--- src/rtl/instr_sequencer_pkg.sv ---
// Shared types and opcode constants for the instruction sequencer and its program memory.
package instr_sequencer_pkg;

  typedef enum logic [2:0] {
    IDLE,
    FETCH,
    DECODE,
    ISSUE,
    SETTLE
  } seq_state_e;

  typedef enum logic [1:0] {
    OPK_HALT,
    OPK_JMP,
    OPK_JZ,
    OPK_CORE
  } op_kind_e;

  localparam logic [7:0] OP_HALT   = 8'h00;
  localparam logic [3:0] OP_JMP_HI = 4'h0;
  localparam logic [3:0] OP_JZ_HI  = 4'hF;

  // Core ALU opcode nibbles (upper nibble of an issued instruction).
  localparam logic [3:0] ALU_ADD = 4'h1;
  localparam logic [3:0] ALU_SUB = 4'h2;
  localparam logic [3:0] ALU_AND = 4'h3;
  localparam logic [3:0] ALU_OR  = 4'h4;
  localparam logic [3:0] ALU_XOR = 4'h5;
  localparam logic [3:0] ALU_LDI = 4'h6;
  localparam logic [3:0] ALU_MOV = 4'h7;

  function automatic op_kind_e decode_op(input logic [7:0] op);
    op_kind_e kind;
    if (op == OP_HALT)              kind = OPK_HALT;
    else if (op[7:4] == OP_JMP_HI)  kind = OPK_JMP;
    else if (op[7:4] == OP_JZ_HI)   kind = OPK_JZ;
    else                            kind = OPK_CORE;
    return kind;
  endfunction

endpackage

--- src/rtl/instr_sequencer_mem.sv ---
// Program store: synchronous-write, registered-read RAM; contents survive reset.
module instr_mem #(
  parameter int unsigned DEPTH   = 16,
  parameter int unsigned ADDR_W  = 4,
  parameter int unsigned INSTR_W = 8
) (
  input  logic               clk,
  input  logic               we_i,
  input  logic [ADDR_W-1:0]  waddr_i,
  input  logic [INSTR_W-1:0] wdata_i,
  input  logic               re_i,
  input  logic [ADDR_W-1:0]  raddr_i,
  output logic [INSTR_W-1:0] rdata_o
);

  logic [INSTR_W-1:0] mem_q [DEPTH];
  logic [INSTR_W-1:0] rdata_q;

  always_ff @(posedge clk) begin
    if (we_i) mem_q[waddr_i] <= wdata_i;
    if (re_i) rdata_q <= mem_q[raddr_i];
  end

  assign rdata_o = rdata_q;

endmodule

--- src/rtl/instr_sequencer.sv ---
// Instruction sequencer: fetches from program RAM, executes HALT/JMP/JZ locally,
// and issues all other opcodes to the core over a valid/ready handshake.
module instr_sequencer
  import instr_sequencer_pkg::*;
#(
  parameter int unsigned DEPTH   = 16,
  parameter int unsigned ADDR_W  = 4,
  parameter int unsigned INSTR_W = 8
) (
  input  logic               clk,
  input  logic               rst_n,
  input  logic               prog_we,
  input  logic [ADDR_W-1:0]  prog_addr,
  input  logic [INSTR_W-1:0] prog_data,
  input  logic               start,
  output logic [INSTR_W-1:0] instr,
  output logic               instr_valid,
  input  logic               instr_ready,
  input  logic               zero_flag,
  output logic [ADDR_W-1:0]  pc,
  output logic               busy,
  output logic               done
);

  seq_state_e         state_q;
  logic [ADDR_W-1:0]  pc_q;
  logic [INSTR_W-1:0] instr_q;
  logic               valid_q;
  logic               busy_q;
  logic               done_q;
  logic               z_q;
  logic [INSTR_W-1:0] mem_rdata;
  logic [ADDR_W-1:0]  target;
  logic [ADDR_W-1:0]  pc_inc;

  instr_mem #(
    .DEPTH  (DEPTH),
    .ADDR_W (ADDR_W),
    .INSTR_W(INSTR_W)
  ) u_mem (
    .clk    (clk),
    .we_i   (prog_we && !busy_q),
    .waddr_i(prog_addr),
    .wdata_i(prog_data),
    .re_i   (state_q == FETCH),
    .raddr_i(pc_q),
    .rdata_o(mem_rdata)
  );

  assign target = ADDR_W'(mem_rdata[3:0]);
  assign pc_inc = pc_q + ADDR_W'(1);

  always_ff @(posedge clk) begin
    if (!rst_n) begin
      state_q <= IDLE;
      pc_q    <= '0;
      instr_q <= '0;
      valid_q <= 1'b0;
      busy_q  <= 1'b0;
      done_q  <= 1'b0;
      z_q     <= 1'b0;
    end else begin
      done_q <= 1'b0;
      unique case (state_q)
        IDLE: begin
          if (start) begin
            pc_q    <= '0;
            busy_q  <= 1'b1;
            z_q     <= 1'b0;
            state_q <= FETCH;
          end
        end
        FETCH: state_q <= DECODE;
        DECODE: begin
          unique case (decode_op(mem_rdata))
            OPK_HALT: begin
              busy_q  <= 1'b0;
              done_q  <= 1'b1;
              state_q <= IDLE;
            end
            OPK_JMP: begin
              pc_q    <= target;
              state_q <= FETCH;
            end
            OPK_JZ: begin
              pc_q    <= z_q ? target : pc_inc;
              state_q <= FETCH;
            end
            default: begin
              instr_q <= mem_rdata;
              valid_q <= 1'b1;
              state_q <= ISSUE;
            end
          endcase
        end
        ISSUE: begin
          if (instr_ready) begin
            valid_q <= 1'b0;
            pc_q    <= pc_inc;
            state_q <= SETTLE;
          end
        end
        // Core registers the opcode at issue, so its flag is ready one cycle later.
        SETTLE: begin
          z_q     <= zero_flag;
          state_q <= FETCH;
        end
        default: state_q <= IDLE;
      endcase
    end
  end

  assign instr       = instr_q;
  assign instr_valid = valid_q;
  assign pc          = pc_q;
  assign busy        = busy_q;
  assign done        = done_q;

endmodule
--- config.mk ---
export PLATFORM = asap7
export DESIGN_NAME = instr_sequencer
export DESIGN_NICKNAME = d
export VERILOG_FILES = /design/src/rtl/instr_sequencer_pkg.sv /design/src/rtl/instr_sequencer_mem.sv /design/src/rtl/instr_sequencer.sv
export SDC_FILE = /design/constraint.sdc
export NUM_CORES = 1
export LEC_CHECK = 0
export ABC_AREA = 1
export BUFFER_PORTS_ARGS = -buffer_cell BUFx2_ASAP7_75t_R
export CAP_MARGIN = 20
export CORE_MARGIN = 1
export CORE_UTILIZATION = 40
export CORNER = WC
export DETAILED_ROUTE_END_ITERATION = 7
export PLACE_DENSITY_LB_ADDON = 0.25
export SLEW_MARGIN = 20
export SYNTH_ARGS = -nofsm -noshare
export SYNTH_HDL_FRONTEND = slang
export SYNTH_HIERARCHICAL = 1
export SYNTH_MINIMUM_KEEP_SIZE = 0
export SYNTH_SLANG_ARGS = --single-unit
--- constraint.sdc ---
# times in ps, capacitances in fF
create_clock -name clk -period 767 [get_ports clk]
set_input_delay 153.4 -clock clk [delete_from_list [all_inputs] [get_ports clk]]
set_output_delay 153.4 -clock clk [all_outputs]
set_load 2 [all_outputs]
==> out/metrics.cfg, run 1 <==
[synth]
yosysSeqAreaShare = 0.3703
yosys.area_share.adder = 0
synth-xor-area-share = 0.003942
synth_compound_area_frac = 0.2840
synth_comb_area_leader = compound AO/OA/AOI/OAI gates
syn_inst = 940
synth_top_cell_by_area = DFFHQNx1
synth_area_leaders = DFFHQNx1, OAI21x1, AOI21x1
synth-simple-area-share = 0.2161
synth.cell_area_sq_um = 122.0
yosys_warnings = 33
ys_ff_latch = 155
synth_cell_types = 30
synth_nets = 958
netlist.area_leader.share = 0.3703
syn_avg_cell_area_sq_um = 0.1298

[timing]
max_slew.worst_pin.slew_ps = 237.6
finClkSkew_ps = 9.163
period_share = 0.7029
fin_tns_setup_ps = 0
grt_setup_unrepaired = false
slew_headroom = 0.2576
hold_viol = 0
fin_crit_ps = 539.1
max_freq_ghz = 1.855
hold-worst-slack_ps = 58.64
slew_violations = 0
setup_viol = 0

[route]
drc_errors = 0
vias = 7205
wl_um = 2277
routed-wl-m4_um = 121
wl_m3_um = 1057
firstDrtPassIters = 4
wl_m2_um = 1070
wl_per_cell_um = 2.081
drtIter0Drc = 144
vias_per_cell = 6.586
postRouteAntennaNets = 0

[clock_network]
cts_tree = built
clock_latency_ps = 127
cts_resized = 0
cts.sinks = 155
htree_levels = 4
holdBufCountCts = 0
cts_setup_buffers = 0
cts_buffers = 17
path_clk_slew_ps = 27
cts_buffer_depth = 2
clockRootBuffer = BUFx4

[layout]
final_core_util = 0.4303
layout_common_cells = DFFHQNx1, NOR2x1, INVx1, OAI21x1, AOI21x1
fillers = 1448
stdcell_area_sq_um = 129.3
drive_gt1_frac = 0.1884
syn_to_final_growth_pct = 5.925
antenna_cells = 0
final_common_cell = DFFHQNx1
layout.nets = 972

[floorplan]
fp.dieW_um = 19.47
io-pin-count = 33
rows = 64
core-area_sq_um = 300.5
start_util = 0.4062
die_y_um = 19.47
die-area_sq_um = 379.0

[setup_path]
end_kind = primary output
arrival_ps = 386
critPathRequiredTime_ps = 614
reg2reg_from = pc[0]
crit_fanout = 24
critPathLaunchType = register
worstSetupPathType = reg2out
reg2reg_setup_slack_ps = 243
reg2reg_depth = 8
r2r-end = u_mem/rdata_o[3]

[grt]
track_usage = 0.07480
grt_max_degree = 46
grt_pass1_wl_um = 3508
grt_pass1_vias = 6395
globalRoute.totalOverflow = 0

[min_path]
min_path_cells = 2
whs_endpoint = state_q[2]
hold_class = in2reg
hp-start = instr_ready

[place]
place_congestion = 0.5371
placed_area_sq_um = 120.5
port-buffer-count = 32
hpwl_um = 1590

[power]
pwr_density_cell_nw_per_um2 = 6093
p_leak_nw = 1504
peakVddDrop_uv = 1438

[run_status]
status = finished, final reports clean

[run]
drv_cap = 0

==> where the power goes <==
part           total, mW  leakage (nW)  internal (mW)  switching, mW
clock network      0.198           123          0.112         0.0861
logic              0.271           916          0.117          0.152
registers          0.319           465          0.287         0.0311
==> cells in the mapped netlist <==
cell type    n
DFFHQNx1   155
INVx1      107
NOR2x1     107
OAI21x1    102
AOI21x1     98
NAND2x1     97
AO21x1      74
BUFx6f      21
NAND2x2     20
BUFx2       19
OA21x2      18
AND3x1      16
AOI211x1    16
BUFx12f     16
OR2x2       16
BUFx3       14
OR3x1       12
AND2x2       9
INVx2        6
NOR2x2       3
XOR2x2       3
INVx3        2
INVx4        2
AND3x2       1
AO21x2       1
BUFx4f       1
NAND3x1      1
NOR3x1       1
OA211x2      1
OR4x2        1
==> critical path, stage by stage (launching register included) <==
cell	delay [ps]
DFFHQNx1	103
INVx3	90
BUFx2	66
==> cell families after synthesis <==
family	Yosys count
flops	155
compound gates	310
xor+xnor	3
simple gates	284
buf+inv	188
==> per-stage QoR <==
step	setup slack, ps	total power [mW]	instances
after floorplan	356.1	0.5712	940
after global placement	233.8	0.5936	1039
after detailed placement	234.8	0.5950	1053
after CTS	218.2	0.7899	1084
after global routing	210.7	0.8152	1094
final	227.9	0.7877	1094
==> final cells by class <==
class	count	area, sq um	area share
timing repair buffer	66	6.255	0.04838
sequential	155	45.20	0.3496
clock inverter	11	2.479	0.01917
multi-input combinational	597	61.51	0.4758
inverter	117	5.424	0.04195
tap	128	3.732	0.02887
clock buffer	20	4.680	0.03620
==> layer usage <==
| layer | global-route usage | part of all wire | vias up |
|---|---|---|---|
| M1 | - | - | 3030 |
| M7 | 0 | 0 | - |
| M4 | 0.01858 | 0.053 | 16 |
| M2 | 0.1880 | 0.47 | 3921 |
| M3 | 0.1431 | 0.46 | 236 |
| M6 | 0 | 0.00088 | 0 |
| M5 | 0.01429 | 0.011 | 2 |
==> how the worst max path moves through the flow <==
stage | startpoint | to | depth (start not counted)
6_report | pc[1] | pc[1] | 2
5_1_grt | pc[1] | pc[1] | 2
2_1_floorplan | prog_we | u_mem/mem_q[11][6] | 7
4_1_cts | pc[1] | pc[1] | 2
3_3_place_gp | prog_we | u_mem/mem_q[3][6] | 7
3_5_place_dp | prog_we | u_mem/mem_q[11][2] | 8
==> registers in the layout (all words and copies together) (netlist names) <==
register / count
pc: 4
instr: 8
instr_valid: 1
state_q: 3
z_q: 1
busy: 1
u_mem/rdata_o: 8
u_mem/mem_q: 128
done: 1
Power figures use the tool's default switching activity.
==> run 2: changes to the inputs <==
==> constraint.sdc (replaced) <==
# times in ps, capacitances in fF
create_clock -name clk -period 480 [get_ports clk]
set_input_delay 96 -clock clk [delete_from_list [all_inputs] [get_ports clk]]
set_output_delay 96 -clock clk [all_outputs]
set_load 2 [all_outputs]
==> run 2 against run 1 <==
Utilization decreased by 0.60 points. Clock skew decreased by 0.27 ps. Count of clock-buffer cells in the layout did not move. Via count grew 2.5%. Largest power group unchanged.
==> out/metrics.cfg, run 2 (synthesis results as in run 1) <==
[layout]
final_common_cell = DFFHQNx1
drive_gt1_frac = 0.1886
top_register = u_mem/mem_q
instances_no_fill = 1093
layout.nets = 971
syn_to_final_growth_pct = 4.456
largest_register_ffs = 128
antenna_cells = 0
layout_common_cells = DFFHQNx1, NOR2x1, INVx1, OAI21x1, AOI21x1

[setup_path]
arrival_ps = 562
cp_slowest_cell = DFFHQNx1
cp_common_cell = AOI21x1
critPathLaunchType = register
path_delay_family = buffers and inverters
crit_path_cell_trace = INVx4 > BUFx4 > OR2x2 > NAND2x1 > NAND2x1 > AOI21x1 > AOI21x1 > AOI21x1
critPathRequiredTime_ps = 579
max_stage_delay_ps = 108
crit_fanout = 31
worstPathBufferInverterCount = 2
end_kind = register
worstSetupPathType = reg2reg

[floorplan]
io-pin-count = 33
core-area_sq_um = 300.5
start_util = 0.4062
die_y_um = 19.47
rows = 64
die-area_sq_um = 379.0
fp.dieW_um = 19.47

[timing]
fin_crit_ps = 462.9
finClkSkew_ps = 8.895
max_slew.worst_pin.slew_ps = 206.6
slew_headroom = 0.3542
slew_violations = 0
grt_setup_unrepaired = false
period_share = 0.9643
fin_tns_setup_ps = 0
setup_viol = 0
hold_viol = 0
max_freq_ghz = 2.160

[clock_network]
clock_latency_ps = 126
cts_tree = built
htree_levels = 4
cts.sinks = 155
cts_buffers = 17
clockRootBuffer = BUFx4
path_clk_slew_ps = 25
cts_buffer_depth = 2

[route]
vias = 7385
postRouteAntennaNets = 0
vias_per_cell = 6.757
drc_errors = 0
wl_per_cell_um = 2.177
firstDrtPassIters = 4
drtIter0Drc = 130
wl_um = 2379

[power]
p_int_mw = 0.8004
netSwitchingFraction = 0.3471
total_power_mw = 1.228
pwr_density_cell_nw_per_um2 = 9634
p_leak_nw = 1458
clkPwrFrac = 0.232
switching_power_mw = 0.4263
peakVddDrop_uv = 2444
p_seq_frac = 0.416
pwr-share-comb = 0.353

[run_status]
status = finished, final reports clean

[place]
port-buffer-count = 32
place_inst = 1060
place_congestion = 0.5416
hpwl_um = 1616

[grt]
track_usage = 0.07835
grtUsagem4 = 0.02073
grt_pass1_vias = 6806
use_m3 = 0.1471
grt_max_degree = 41
globalRoute.totalOverflow = 0
gr-usage-m2 = 0.1989
busiest_layer = M2
grt_pass1_wl_um = 3690

[run]
drv_cap = 0

[min_path]
hold_class = in2reg

[run 2: cell types whose count changed in the layout (fill, tap and decap cells not counted), sizes merged]
cell     before  now
BUF          86   85
CKINVDC       6    4
INV         122  124
[run 2: routing by layer]
metal  vias up  routed length, um  share of wire
M4          17                161          0.068
M6           0                  0              0
M5           0                 23         0.0097
M2        4077               1109           0.47
M7           -                  0              0
M3         263               1085           0.46
M1        3028                  -              -
[run 2: power by group through the flow]
stage	combinational (mW)	clock (mW)	sequential [mW]
detailed placement	0.433	0	0.521
CTS	0.434	0.288	0.511
finish	0.433	0.285	0.511
floorplan	0.396	0	0.516
global route	0.459	0.298	0.516
global placement	0.431	0	0.522
[run 2: worst paths after layout]
check	start	endpoint	slack (ps)	cells after the start
hold / removal	rst_n	done	19	2
hold reg to reg	u_mem/mem_q[3][6]	u_mem/mem_q[3][6]	78	1
setup reg to reg	pc[0]	u_mem/rdata_o[4]	17	8
setup / recovery	pc[0]	u_mem/rdata_o[4]	17	8
[run 2: metrics by stage]
stage	hold WS, ps	setup slack (ps)	utilization	area, sq um
after CTS	14.63	9.552	0.4238	127.3
final	18.55	17.14	0.4243	127.5
after global routing	13.47	3.594	0.4243	127.5
after floorplan	75.50	82.39	-	122.0
after detailed placement	78.84	63.33	0.4030	121.1
after global placement	78.43	62.50	0.4029	121.1
[run 2: repair_timing]
action	4_1_cts	5_1_grt
hold buffers	1	0
resized for setup	2	1
endpoints found under the setup margin	2	2
cloned	0	0
endpoints found under the hold margin	1	0
setup buffers	0	2
[run 2: area by class of cell]
class                   instances  area (sq um)
repair buffers                 65         5.438
clock buffers                  20         4.126
inverters                     117         5.438
fillers                      1505         173.0
well taps                     128         3.732
multi-input cells             597         61.51
flip-flops and latches        155         45.20
clock inverters                11         2.041
==> run 3: changes to the inputs <==
--- a/config.mk
+++ b/config.mk
@@ -12,7 +12,7 @@
 export CORE_UTILIZATION = 40
 export CORNER = WC
 export DETAILED_ROUTE_END_ITERATION = 7
-export PLACE_DENSITY_LB_ADDON = 0.25
+export PLACE_DENSITY = 0.64
 export SLEW_MARGIN = 20
 export SYNTH_ARGS = -nofsm -noshare
 export SYNTH_HDL_FRONTEND = slang
==> run 3 against run 2 <==
Via count is 1.6% lower. Worst hold slack improved by 0.19 ps. Sequential cell count stayed put. Count of clock-buffer cells in the layout up 6. Largest cell class unchanged.
==> out/metrics.cfg, run 3 (synthesis results as in run 1) <==
[layout]
top_register = u_mem/mem_q
antenna_cells = 0
syn_to_final_growth_pct = 5.113
instances_no_fill = 1098
drive_gt1_frac = 0.1918
fillers = 1454
multi_input_area_sq_um = 61.51
layout_common_cells = DFFHQNx1, NOR2x1, INVx1, OAI21x1, AOI21x1
layout.nets = 975
seq_area_sq_um = 45.20
final_core_util = 0.4270
final_common_cell = DFFHQNx1
largest_register_ffs = 128

[route]
drc_errors = 0
vias = 7265
postRouteAntennaNets = 0
firstDrtPassIters = 3
wl_per_cell_um = 1.999
drtIter0Drc = 116
vias_per_cell = 6.617
wl_um = 2195

[grt]
grt_pass1_wl_um = 3488
globalRoute.totalOverflow = 0
grt_max_degree = 39
track_usage = 0.07298
grt_pass1_vias = 6587

[floorplan]
core-area_sq_um = 300.5
die_y_um = 19.47
die-area_sq_um = 379.0
io-pin-count = 33
start_util = 0.4062
fp.dieW_um = 19.47
rows = 64

[power]
pwr-share-comb = 0.342
p_leak_nw = 1479
netSwitchingFraction = 0.3302
pwr_density_cell_nw_per_um2 = 9821
total_power_mw = 1.260
switching_power_mw = 0.4160
p_seq_frac = 0.405
p_int_mw = 0.8424
clkPwrFrac = 0.253
peakVddDrop_uv = 2883

[setup_path]
arrival_ps = 358
worstSetupPathType = reg2out
critPathLaunchType = register
critPathRequiredTime_ps = 384
end_kind = primary output
crit_fanout = 9

[place]
place_inst = 1065
place_congestion = 0.5460
port-buffer-count = 32
hpwl_um = 1537

[clock_network]
clock_latency_ps = 126
cts_tree = built
holdBufCountCts = 1
cts_buffers = 17
htree_levels = 4
cts_resized = 0
cts_setup_buffers = 0
path_clk_slew_ps = 24
cts_buffer_depth = 2
clockRootBuffer = BUFx4
cts.sinks = 155

[timing]
max_freq_ghz = 2.201
grt_setup_unrepaired = false
slew_violations = 0
finClkSkew_ps = 8.884
period_share = 0.9464
fin_crit_ps = 454.3
setup_viol = 0
fin_tns_setup_ps = 0
hold-worst-slack_ps = 18.75
max_slew.worst_pin.slew_ps = 204.5
slew_headroom = 0.3609
hold_viol = 0

[run]
drv_cap = 0

[min_path]
hold_class = in2reg

[run_status]
status = finished, final reports clean

## run 3: power by group through the flow
stage                     sequential (mW)  combinational (mW)  clock (mW)
final                               0.510               0.431       0.319
after global routing                0.515               0.457       0.333
after CTS                           0.510               0.433       0.323
after detailed placement            0.520               0.431           0
after global placement              0.521               0.428           0
after floorplan                     0.516               0.396           0
## run 3: critical path, stage by stage (launching register included)
cell      delay, ps
DFFHQNx1         83
INVx2            29
BUFx2            69
BUFx2            53
## run 3: final cells by class
class	count	area share
Clock inverter	6	0.009888
Clock buffer	26	0.04296
Timing Repair Buffer	69	0.04398
Sequential cell	155	0.3523
Tap cell	128	0.02909
Inverter	117	0.04228
Multi-Input combinational cell	597	0.4795
## run 3: path summary, 6_finish.rpt
check	startpoint	endpoint	slack [ps]	depth (start not counted)
setup / recovery	pc[2]	pc[2]	26	3
setup reg to reg	pc[0]	u_mem/rdata_o[5]	55	8
hold / removal	rst_n	done	19	2
hold reg to reg	instr[2]	instr[2]	78	1
## run 3: through the flow
| stage | area, sq um | setup WS [ps] |
|---|---|---|
| floorplan | 122.0 | 82.39 |
| global placement | 121.2 | 64.78 |
| detailed placement | 121.4 | 64.06 |
| CTS | 128.3 | 18.38 |
| global route | 128.3 | 2.074 |
| finish | 128.3 | 25.75 |
## run 3: metal layers
layer,global-route usage,vias up,wire [um]
M1,-,3037,-
M2,0.1883,3957,1040
M3,0.1362,251,997
M4,0.01746,20,133
M5,0.01365,0,24
M6,0,0,0
M7,0,-,0
